--- config.mk ---
export PLATFORM = ihp-sg13g2
export DESIGN_NAME = seq_det_sched
export DESIGN_NICKNAME = d
export VERILOG_FILES = /design/src/rtl/seq_det_sched.sv
export SDC_FILE = /design/constraint.sdc
export NUM_CORES = 1
export LEC_CHECK = 0
export BUFFER_PORTS_ARGS = -buffer_cell sg13g2_buf_2
export CORE_MARGIN = 20
export CORE_UTILIZATION = 55
export DETAILED_ROUTE_END_ITERATION = 16
export GPL_ROUTABILITY_DRIVEN = 0
export GPL_TIMING_DRIVEN = 1
export PLACE_DENSITY = 0.91
export SLEW_MARGIN = 20
export SYNTH_ARGS = -nofsm -noshare
export SYNTH_HDL_FRONTEND = slang
export SYNTH_SLANG_ARGS = --single-unit
--- constraint.sdc ---
create_clock -name clk -period 2.15 [get_ports clk]
set_clock_uncertainty 0.2 [all_clocks]
set_input_delay 0.1075 -clock clk [delete_from_list [all_inputs] [get_ports clk]]
set_output_delay 0.1075 -clock clk [all_outputs]
set_load 0.02 [all_outputs]
--- src/rtl/seq_det_sched.sv ---
`default_nettype none
// +----------------------------------------------------------------------------+
// | Module   : seq_det_sched                                                   |
// | Purpose  : Shares one overlapping "1101" Mealy detector among N_CH serial  |
// |            bit channels. Each channel keeps its own 2-bit state, and a     |
// |            round-robin arbiter consumes at most one pending bit per cycle. |
// |            Matches are reported as a registered pulse tagged with the      |
// |            channel index, plus a saturating total-match counter.           |
// | Ports    : clk          - clock, rising edge                               |
// |            rst          - asynchronous reset, active low                   |
// |            req[N]       - channel i has a bit pending on din[i]            |
// |            din[N]       - serial bit of channel i                          |
// |            clr_ch[N]    - synchronous clear of channel i state             |
// |            gnt[N]       - one-hot/zero grant (combinational)               |
// |            match        - one-cycle pulse on a detected "1101"             |
// |            match_ch     - channel index of the last match                  |
// |            match_count  - saturating count of matches since reset          |
// | Revision : 1.0 - initial release                                           |
// +----------------------------------------------------------------------------+
module seq_det_sched #(
  parameter  int N_CH  = 4,
  parameter  int CNT_W = 8,
  localparam int CH_W  = (N_CH > 1) ? $clog2(N_CH) : 1
) (
  input  logic             clk,
  input  logic             rst,
  input  logic [N_CH-1:0]  req,
  input  logic [N_CH-1:0]  din,
  input  logic [N_CH-1:0]  clr_ch,
  output logic [N_CH-1:0]  gnt,
  output logic             match,
  output logic [CH_W-1:0]  match_ch,
  output logic [CNT_W-1:0] match_count
);

  typedef enum logic [1:0] {
    S0 = 2'd0,  // idle
    S1 = 2'd1,  // seen "1"
    S2 = 2'd2,  // seen "11"
    S3 = 2'd3   // seen "110"
  } det_state_t;

  det_state_t       st_q [N_CH];
  det_state_t       st_d [N_CH];
  logic [CH_W-1:0]  last_q, last_d;
  logic             match_q, match_d;
  logic [CH_W-1:0]  match_ch_q, match_ch_d;
  logic [CNT_W-1:0] cnt_q, cnt_d;

  logic [N_CH-1:0]  elig;
  logic [N_CH-1:0]  gnt_w;
  logic [CH_W-1:0]  gnt_idx;
  logic             gnt_any;
  int               arb_t;
  logic [CH_W-1:0]  arb_idx;

  // Shared detector core: next state for one consumed bit.
  function automatic det_state_t det_next(input det_state_t s, input logic b);
    det_state_t n;
    case (s)
      S0:      n = b ? S1 : S0;
      S1:      n = b ? S2 : S0;
      S2:      n = b ? S2 : S3;
      S3:      n = b ? S1 : S0;  // S3 + 1 is the match; keep the trailing "1"
      default: n = S0;
    endcase
    return n;
  endfunction

  // Channels under clear are masked so their pending bit survives the clear.
  // Gating with rst keeps gnt low while reset is held.
  assign elig = req & ~clr_ch & {N_CH{rst}};

  // Round-robin search starting just after the last granted index.
  always_comb begin
    gnt_w   = '0;
    gnt_idx = '0;
    gnt_any = 1'b0;
    arb_t   = 0;
    arb_idx = '0;
    for (int k = 1; k <= N_CH; k++) begin
      arb_t = int'(last_q) + k;
      if (arb_t >= N_CH) begin
        arb_t = arb_t - N_CH;
      end
      arb_idx = CH_W'(arb_t);
      if (!gnt_any && elig[arb_idx]) begin
        gnt_any = 1'b1;
        gnt_idx = arb_idx;
      end
    end
    if (gnt_any) begin
      gnt_w = N_CH'(1) << gnt_idx;
    end
  end

  always_comb begin
    last_d     = last_q;
    match_d    = 1'b0;
    match_ch_d = match_ch_q;
    cnt_d      = cnt_q;
    for (int i = 0; i < N_CH; i++) begin
      st_d[i] = st_q[i];
      if (clr_ch[i]) begin
        st_d[i] = S0;
      end else if (gnt_w[i]) begin
        st_d[i] = det_next(st_q[i], din[i]);
      end
    end
    if (gnt_any) begin
      last_d = gnt_idx;
      if (st_q[gnt_idx] == S3 && din[gnt_idx]) begin
        match_d    = 1'b1;
        match_ch_d = gnt_idx;
        if (cnt_q != {CNT_W{1'b1}}) begin
          cnt_d = cnt_q + CNT_W'(1);
        end
      end
    end
  end

  always_ff @(posedge clk or negedge rst) begin
    if (!rst) begin
      for (int i = 0; i < N_CH; i++) begin
        st_q[i] <= S0;
      end
      last_q     <= CH_W'(N_CH - 1);  // channel 0 wins the first search
      match_q    <= 1'b0;
      match_ch_q <= '0;
      cnt_q      <= '0;
    end else begin
      for (int i = 0; i < N_CH; i++) begin
        st_q[i] <= st_d[i];
      end
      last_q     <= last_d;
      match_q    <= match_d;
      match_ch_q <= match_ch_d;
      cnt_q      <= cnt_d;
    end
  end

  assign gnt         = gnt_w;
  assign match       = match_q;
  assign match_ch    = match_ch_q;
  assign match_count = cnt_q;

endmodule
`default_nettype wire

==> metrics.cfg, run 1 <==
[final_layout]
area_growth_pct = 23.7
fin_cells = 204
final_cell_mix = buf_2, dfrbpq_1, inv_1
fin_nets = 217
n_antenna_cell = 0
final_common_cell = buf_2
drive_gt1_frac = 0.191

[global_route]
grt_pass1_wl_mm = 7.86
grt_max_degree = 9
antenna_found_initial = 0
grt_use_total = 0.0656
grt.overflow.total = 0
grt_pass1_vias = 1219

[die]
nWellTaps = 0
dieArea_um2 = 11200
die_y_um = 106
rows = 16
die_width_um = 106
core_area_um2 = 3980
ios = 29
start_util = 0.601

[setup_path]
cpLargestDelayFamily = buffers and inverters
crit_type = input port to flip-flop
crit_required_ns = 2.04
worst_setup_path_start_kind = input port
max_stage_delay_ns = 0.36
crit_chain = dlygate4sd3_1 > buf_2 > nor2b_2 > nand2_1 > a221oi_1 > nand2_2 > buf_1 > mux4_1 > nand3_1 > mux2_1
crit_fanout = 8
timing.critical_path.buf_inv = 3
critPathSlowestCell = dlygate4sd3_1
end_kind = flip-flop
arrival_ns = 1.98

[cts]
cts_num_sinks = 21
cts_buffer_depth = 2
cts_tree = done
clkSlewWorstSetupHoldPaths_ns = 0.08
cts_root_buf = buf_2
clock_latency_ns = 0.21
htree_levels = 2
cts.repair.resized = 0
cts_made_buffers = 5

[outcome]
status = completed

[placed_design]
io_buffer_count = 28
dp_cells = 180
hpwl_mm = 4.01

[synthesis]
ys_warn_count = 1
syn_inst = 146
avgSynthCellArea_um2 = 16.4
yosysUniqueCellTypes = 29
synth_area_um2 = 2390
ys_seq_area_frac = 0.430
synth_seq_cells = 21
syn_nets = 160

[routing]
drt_iter0_markers = 139
drt_wl_total_mm = 5.21
drtAntennaViolNets = 0
drtPass1Iterations = 4
drcViolationCount = 0
vias = 1346
vias_per_cell = 6.60
post_drt_wl_per_cell_um = 25.5

[pwr]
power_density_nw_per_um2 = 274
p_leak_nw = 82.2
p_total_w = 0.000810
irDropWorstVdd_mv = 1.70

[timing]
hold_viol = 0
drv_fanout = 0
fmax_mhz = 477
min_period_over_period = 0.975
worstMarginPinSlew_ns = 0.319
post-route-min-period_ns = 2.10
setup_violations = 0
slew_viol_final = 0
max_slew_margin = 0.873

[min_path]
hold_path.class = input port to flip-flop

[job]
drv_cap = 0

-- power breakdown --
part / switching, W / internal, W / total, W
logic: 0.0000661 / 0.0000599 / 0.000126
clock network: 0.0000897 / 0.0000508 / 0.000141
registers: 0.00000937 / 0.000535 / 0.000544
total: 0.000165 / 0.000645 / 0.000810
-- cell type report --
class	instances	area [um2]
Clock buffer	5	45.4
Clock inverter	3	16.3
Fill cell	182	1020
Inverter	11	59.9
Multi-Input combinational cell	114	1300
Sequential cell	21	1030
Timing Repair Buffer	50	504
-- routing by layer --
layer	wire [um]	up-vias	track usage
Metal5	0	-	0
Metal4	397	0	0.00972
Metal3	1920	69	0.0823
Metal2	2890	616	0.186
Metal1	-	661	-
-- registers in the layout, summed over array words and instances (netlist names) --
| name | cells |
|---|---|
| last_q | 2 |
| st_q | 8 |
| match_count | 8 |
| match_ch | 2 |
| match | 1 |
-- per-stage QoR --
stage | setup slack (ns) | area, um2 | util | TNS, ns | hold WS (ns)
floorplan | 0.372 | 2390 | - | 0 | -0.0398
global placement | 0.302 | 2690 | 0.676 | 0 | 0.0497
detailed placement | 0.162 | 2690 | 0.676 | 0 | 0.0491
CTS | 0.0303 | 2910 | 0.733 | 0 | 0.0314
global route | -0.0371 | 2960 | 0.744 | -0.108 | 0.0310
finish | 0.0530 | 2960 | 0.744 | 0 | 0.0388
-- repair_timing --
| action | 4_1_cts | 5_1_grt |
|---|---|---|
| hold buffers | 10 | 0 |
| endpoints found under the setup margin | 0 | 12 |
| setup buffers | 0 | 6 |
| hold endpoints to repair | 11 | 0 |
-- Yosys cell counts, drive strengths merged --
| master | n | area [um2] |
|---|---|---|
| dfrbpq | 21 | 1030 |
| nand2 | 13 | 98.0 |
| nand4 | 12 | 131 |
| inv | 11 | 59.9 |
| a21oi | 9 | 87.1 |
| and2 | 9 | 81.6 |
| mux2 | 9 | 163 |
| o21ai | 9 | 81.6 |
| a21o | 7 | 88.9 |
| nor2b | 7 | 74.4 |
| nand2b | 6 | 54.4 |
| a221oi | 4 | 58.1 |
| nor2 | 4 | 29.0 |
| nand3 | 3 | 27.2 |
| nor4 | 3 | 43.5 |
| or2 | 3 | 27.2 |
| xnor2 | 3 | 43.5 |
| xor2 | 3 | 43.5 |
| mux4 | 2 | 76.2 |
| nand3b | 2 | 25.4 |
| nor3 | 2 | 18.1 |
| a22oi | 1 | 10.8 |
| and3 | 1 | 12.7 |
| and4 | 1 | 14.5 |
| or3 | 1 | 12.7 |
-- kinds of logic after synthesis --
kind of cell,synth area share
flip-flops,0.430
multiplexers,0.100
AND/OR/NAND/NOR,0.272
XOR/XNOR,0.0364
AO/OA/AOI/OAI,0.137
buffers and inverters,0.0250
-- worst paths after layout --
path                                             from                         end  slack [ns]  cells past startpoint
max in group asynchronous                         rst  match_count[0]$_DFFE_PN0P_        1.36                      3
max                                         clr_ch[0]     match_ch[0]$_DFFE_PN0P_        0.05                     10
max reg2reg                     last_q[0]$_DFFE_PN1P_     match_ch[0]$_DFFE_PN0P_        0.15                      8
min                                            din[3]         st_q[1]$_DFFE_PN0P_        0.04                      4
min in group asynchronous                         rst         st_q[3]$_DFFE_PN0P_        0.09                      2
min reg2reg                match_count[1]$_DFFE_PN0P_  match_count[1]$_DFFE_PN0P_        0.10                      1
-- worst min-delay path, stage by stage --
cell and delay, ns:
buf_2 0.07, nor2b_1 0.07, mux2_1 0.11, nor2b_1 0.07
Note: power is estimated with default switching activity, not from simulation.
==> run 2: changes to the inputs <==
Clock period 2.15 ns to 2.2 ns, I/O delays scaled along.
==> run 2 against run 1 <==
Compared with the run above: global-route usage decreased by 0.27 points; clock power about the same; clock-buffer cell count unchanged; worst hold slack got worse by 0.0029 ns; power decreased by 2.1%; combinational power decreased by 4%; final cell count decreased by 2.0%; final area decreased by 0.86%; register-to-register slack improved by 0.05 ns; wire length decreased by 5.0%.
==> metrics.cfg, run 2 (synthesis gave the netlist of run 1 again) <==
[routing]
drtPass1Iterations = 4
post_drt_wl_per_cell_um = 24.7
drtAntennaViolNets = 0
drt_wl_total_mm = 4.95
vias = 1300
drt_iter0_markers = 201
vias_per_cell = 6.50
drcViolationCount = 0

[min_path]
hold_path.class = input port to flip-flop

[cts]
cts_num_sinks = 21
clock_latency_ns = 0.21
cts_root_buf = buf_2
cts_made_buffers = 5
cts_buffer_depth = 2
clkSlewWorstSetupHoldPaths_ns = 0.07
htree_levels = 2
cts_tree = done

[outcome]
status = completed

[setup_path]
worst_setup_path_start_kind = input port
max_stage_delay_ns = 0.36
arrival_ns = 1.84
critPathSlowestCell = dlygate4sd3_1
crit_fanout = 7
crit_type = input port to output pin
crit_chain = dlygate4sd3_1 > buf_2 > nor2b_2 > nand2_1 > a221oi_1 > nand2_2 > buf_4 > buf_1 > nor3_1 > buf_2
cpMostUsedCell = buf_2
crit_required_ns = 1.89
end_kind = output pin

[final_layout]
final_common_cell = buf_2
fin_nets = 213
drive_gt1_frac = 0.210
final_cell_area_um2 = 2930
n_antenna_cell = 0
final_cell_mix = buf_2, dfrbpq_1, inv_1, nand4_1, nand2_1
fin_util = 0.737
area_growth_pct = 22.6

[die]
nWellTaps = 0
core_area_um2 = 3980
ios = 29
die_width_um = 106
die_y_um = 106
dieArea_um2 = 11200
start_util = 0.601
rows = 16

[timing]
fin_ws_ns = 0.0497
fmax_mhz = 465
drv_fanout = 0
post-route-min-period_ns = 2.15
max_slew_margin = 0.861
slew_viol_final = 0
hold_slack_ns = 0.0360
min_period_over_period = 0.977
hold_viol = 0
setup_violations = 0
worstMarginPinSlew_ns = 0.348

[pwr]
p_leak_nw = 83.9
irDropWorstVdd_mv = 1.63
power_density_nw_per_um2 = 271
p_total_w = 0.000794

[global_route]
antenna_found_initial = 0
grt_pass1_vias = 1229
grt_use_total = 0.0630
grt_pass1_wl_mm = 7.74
grt.overflow.total = 0
grt_max_degree = 9

[placed_design]
place_area_um2 = 2680
io_buffer_count = 28
hpwl_mm = 3.80
place_ws_ns = 0.232

[job]
drv_cap = 0

[run 2: changes by cell type in the layout (fill, tap and decap cells not counted), sizes merged]
cell	delta
buf	-3
dlygate4sd3	-1
[run 2: path summary, 6_finish.rpt]
path	start	to	slack, ns	cells after the start
max in group asynchronous	rst	match_count[5]$_DFFE_PN0P_	1.38	3
min in group asynchronous	rst	st_q[6]$_DFFE_PN0P_	0.11	2
min reg2reg	match_count[1]$_DFFE_PN0P_	match_count[1]$_DFFE_PN0P_	0.11	1
max reg2reg	last_q[0]$_DFFE_PN1P_	st_q[0]$_DFFE_PN0P_	0.20	10
max	clr_ch[0]	gnt[0]	0.05	10
min	rst	last_q[0]$_DFFE_PN1P_	0.04	3
[run 2: layout make-up]
cell class	count	area (um2)
multi-input combinational	114	1310
clock buffer	5	45.4
clock inverter	3	16.3
inverter	11	59.9
fill	180	1050
sequential	21	1030
timing repair buffer	46	475
[run 2: worst max-delay path, delay by kind of cell]
family,cells,cell delay (ns)
compound gates,1,0.34
buf+inv,5,0.83
simple gates,4,0.57
[run 2: power by group]
| part | switching [W] | internal [W] |
|---|---|---|
| sequential | 0.00000846 | 0.000522 |
| combinational | 0.0000633 | 0.0000578 |
| clock | 0.0000925 | 0.0000498 |
[run 2: stage by stage]
stage	setup TNS, ns	cells
2_1_floorplan	0	146
3_3_place_gp	0	179
3_5_place_dp	0	179
4_1_cts	0	196
5_1_grt	-0.0373	200
6_report	0	200
[run 2: per-layer routing]
layer   global-route usage  vias to the layer above  routed length [um]
Metal1                   -                      653                   -
Metal2               0.181                      592                2740
Metal3              0.0843                       55                1980
Metal4                   0                        0                 227
Metal5                   0                        -                   0
[run 2: timing repair]
item                                    CTS  global route
endpoints found under the setup margin    0             4
endpoints found under the hold margin     8             0
gates resized for setup                   0             1
hold buffers                              9             0
setup buffers                             0             4
==> run 3: changes to the inputs <==
Settings changed: CORE_ASPECT_RATIO set to 0.75, CORE_UTILIZATION 55 to 25, PLACE_DENSITY 0.91 to 0.53, REMOVE_ABC_BUFFERS set to 1.
==> run 3 against run 2 <==
Compared with the run above: first-iteration DRC count fell by 72%; non-clock buffer count decreased by 4; core utilization shrank 41 points; clock power increased by 25%; die area increased by 70%; sequential power grew 0.8%; largest power group unchanged; flip-flop and latch count unchanged; setup slack gained 0.083 ns; critical endpoint is now match_ch[1]$_DFFE_PN0P_; final area shrank 0.56%; final cell count is 2.0% lower.
==> metrics.cfg, run 3 (synthesis gave the netlist of run 1 again) <==
[setup_path]
arrival_ns = 1.94
cpLargestDelayFamily = simple AND/OR/NAND/NOR gates
crit_required_ns = 2.07
crit_fanout = 8
r2r_cells = 7
max_stage_delay_ns = 0.36
timing.critical_path.buf_inv = 2
end_kind = flip-flop
critPathSlowestCell = dlygate4sd3_1
critical_path_cell_count = 9
crit_type = input port to flip-flop
worst_setup_path_start_kind = input port
timing.rr.end = match_ch[1]$_DFFE_PN0P_
cpMostUsedCell = a221oi_1
rrSetupSlack_ns = 0.30
crit_chain = dlygate4sd3_1 > buf_2 > nor2b_2 > nand2_1 > a221oi_1 > a221oi_1 > nor4_2 > nand3_1 > mux2_1
regToRegStartpoint = last_q[0]$_DFFE_PN1P_

[routing]
dr_wl_metal4_um = 4
vias_per_cell = 5.93
top_layer = Metal4
wl_metal2_mm = 2.41
vias = 1163
post_drt_wl_per_cell_um = 24.6
drtPass1Iterations = 4
drtAntennaViolNets = 0
drt_iter0_markers = 56
drt_wl_total_mm = 4.83
drcViolationCount = 0
wl_metal3_mm = 2.41

[timing]
rsz0062_at_grt = false
fmax_mhz = 484
post-route-min-period_ns = 2.07
worstMarginPinSlew_ns = 0.328
setup-tns-final_ns = 0
setup_violations = 0
drv_fanout = 0
max_slew_margin = 0.869
slew_viol_final = 0
hold_viol = 0
min_period_over_period = 0.940

[placed_design]
io_buffer_count = 28
hpwl_mm = 3.89

[cts]
clock_latency_ns = 0.19
htree_levels = 2
cts_made_buffers = 5
cts_tree = done
cts_num_sinks = 21
clkSlewWorstSetupHoldPaths_ns = 0.04
cts_root_buf = buf_4
cts_buffer_depth = 2

[final_layout]
fin_util = 0.327
n_antenna_cell = 0
fin_nets = 209
drive_gt1_frac = 0.204
final_cell_mix = buf_2, dfrbpq_1, inv_1, nand2_1, nand4_1
area_growth_pct = 21.9
final_common_cell = buf_2

[die]
core_area_um2 = 8920
start_util = 0.268
rows = 21
dieArea_um2 = 19100
die_width_um = 153
die_y_um = 125
ios = 29
nWellTaps = 0

[pwr]
irDropWorstVdd_mv = 3.02
p_leak_nw = 385
power_density_nw_per_um2 = 283

[job]
drv_cap = 0

[global_route]
grt_pass1_wl_mm = 7.93
grt_use_total = 0.0365
grt.overflow.total = 0
grt_max_degree = 9
grt_pass1_vias = 1288
antenna_found_initial = 0

[outcome]
status = completed

[min_path]
min_path_cells = 4
hp-start = din[3]
hold_end = st_q[0]$_DFFE_PN0P_
hold_path.class = input port to flip-flop

run 3: worst min-delay path: stages:
cell and delay (ns):
buf_2 0.06, xnor2_1 0.07, or3_1 0.07, a21oi_1 0.05
run 3: worst max path at each step:
stage | from | endpoint
after floorplan | last_q[0]$_DFFE_PN1P_ | match_ch[0]$_DFFE_PN0P_
after global placement | req[0] | match_ch[1]$_DFFE_PN0P_
after detailed placement | req[0] | match_ch[1]$_DFFE_PN0P_
after CTS | clr_ch[0] | gnt[0]
after global routing | clr_ch[2] | match_ch[1]$_DFFE_PN0P_
final | clr_ch[0] | match_ch[1]$_DFFE_PN0P_
run 3: timing repair:
item / CTS / global route
endpoints found under the hold margin: 8 / 0
hold buffers: 8 / 0
gates resized for setup: 0 / 1
setup buffers: 0 / 1
endpoints found under the setup margin: 0 / 5
run 3: final cells by class:
class / count / area, um2
fill: 612 / 6000
multi-input combinational: 114 / 1310
sequential: 21 / 1030
timing repair buffer: 42 / 428
clock buffer: 5 / 72.6
inverter: 11 / 59.9
clock inverter: 3 / 16.3
run 3: metal layers:
layer | vias to the layer above | global-route usage
Metal5 | - | 0
Metal3 | 6 | 0.0666
Metal4 | 0 | 0
Metal2 | 511 | 0.0808
Metal1 | 646 | -
run 3: metrics by stage:
stage | hold slack (ns) | std cells | setup WS (ns) | cell area (um2) | total power, W
detailed placement | 0.0587 | 179 | 0.253 | 2680 | 0.000646
global placement | 0.0620 | 179 | 0.317 | 2680 | 0.000646
floorplan | -0.0373 | 146 | 0.422 | 2390 | 0.000607
CTS | 0.00279 | 195 | 0.0664 | 2900 | 0.000829
finish | 0.00875 | 196 | 0.133 | 2920 | 0.000825
global route | 0.0284 | 196 | 0.0236 | 2920 | 0.000857
run 3: power breakdown:
group / switching, W / internal [W]
registers: 0.00000857 / 0.000526
clock network: 0.0000886 / 0.0000879
logic: 0.0000601 / 0.0000538
total: 0.000157 / 0.000667
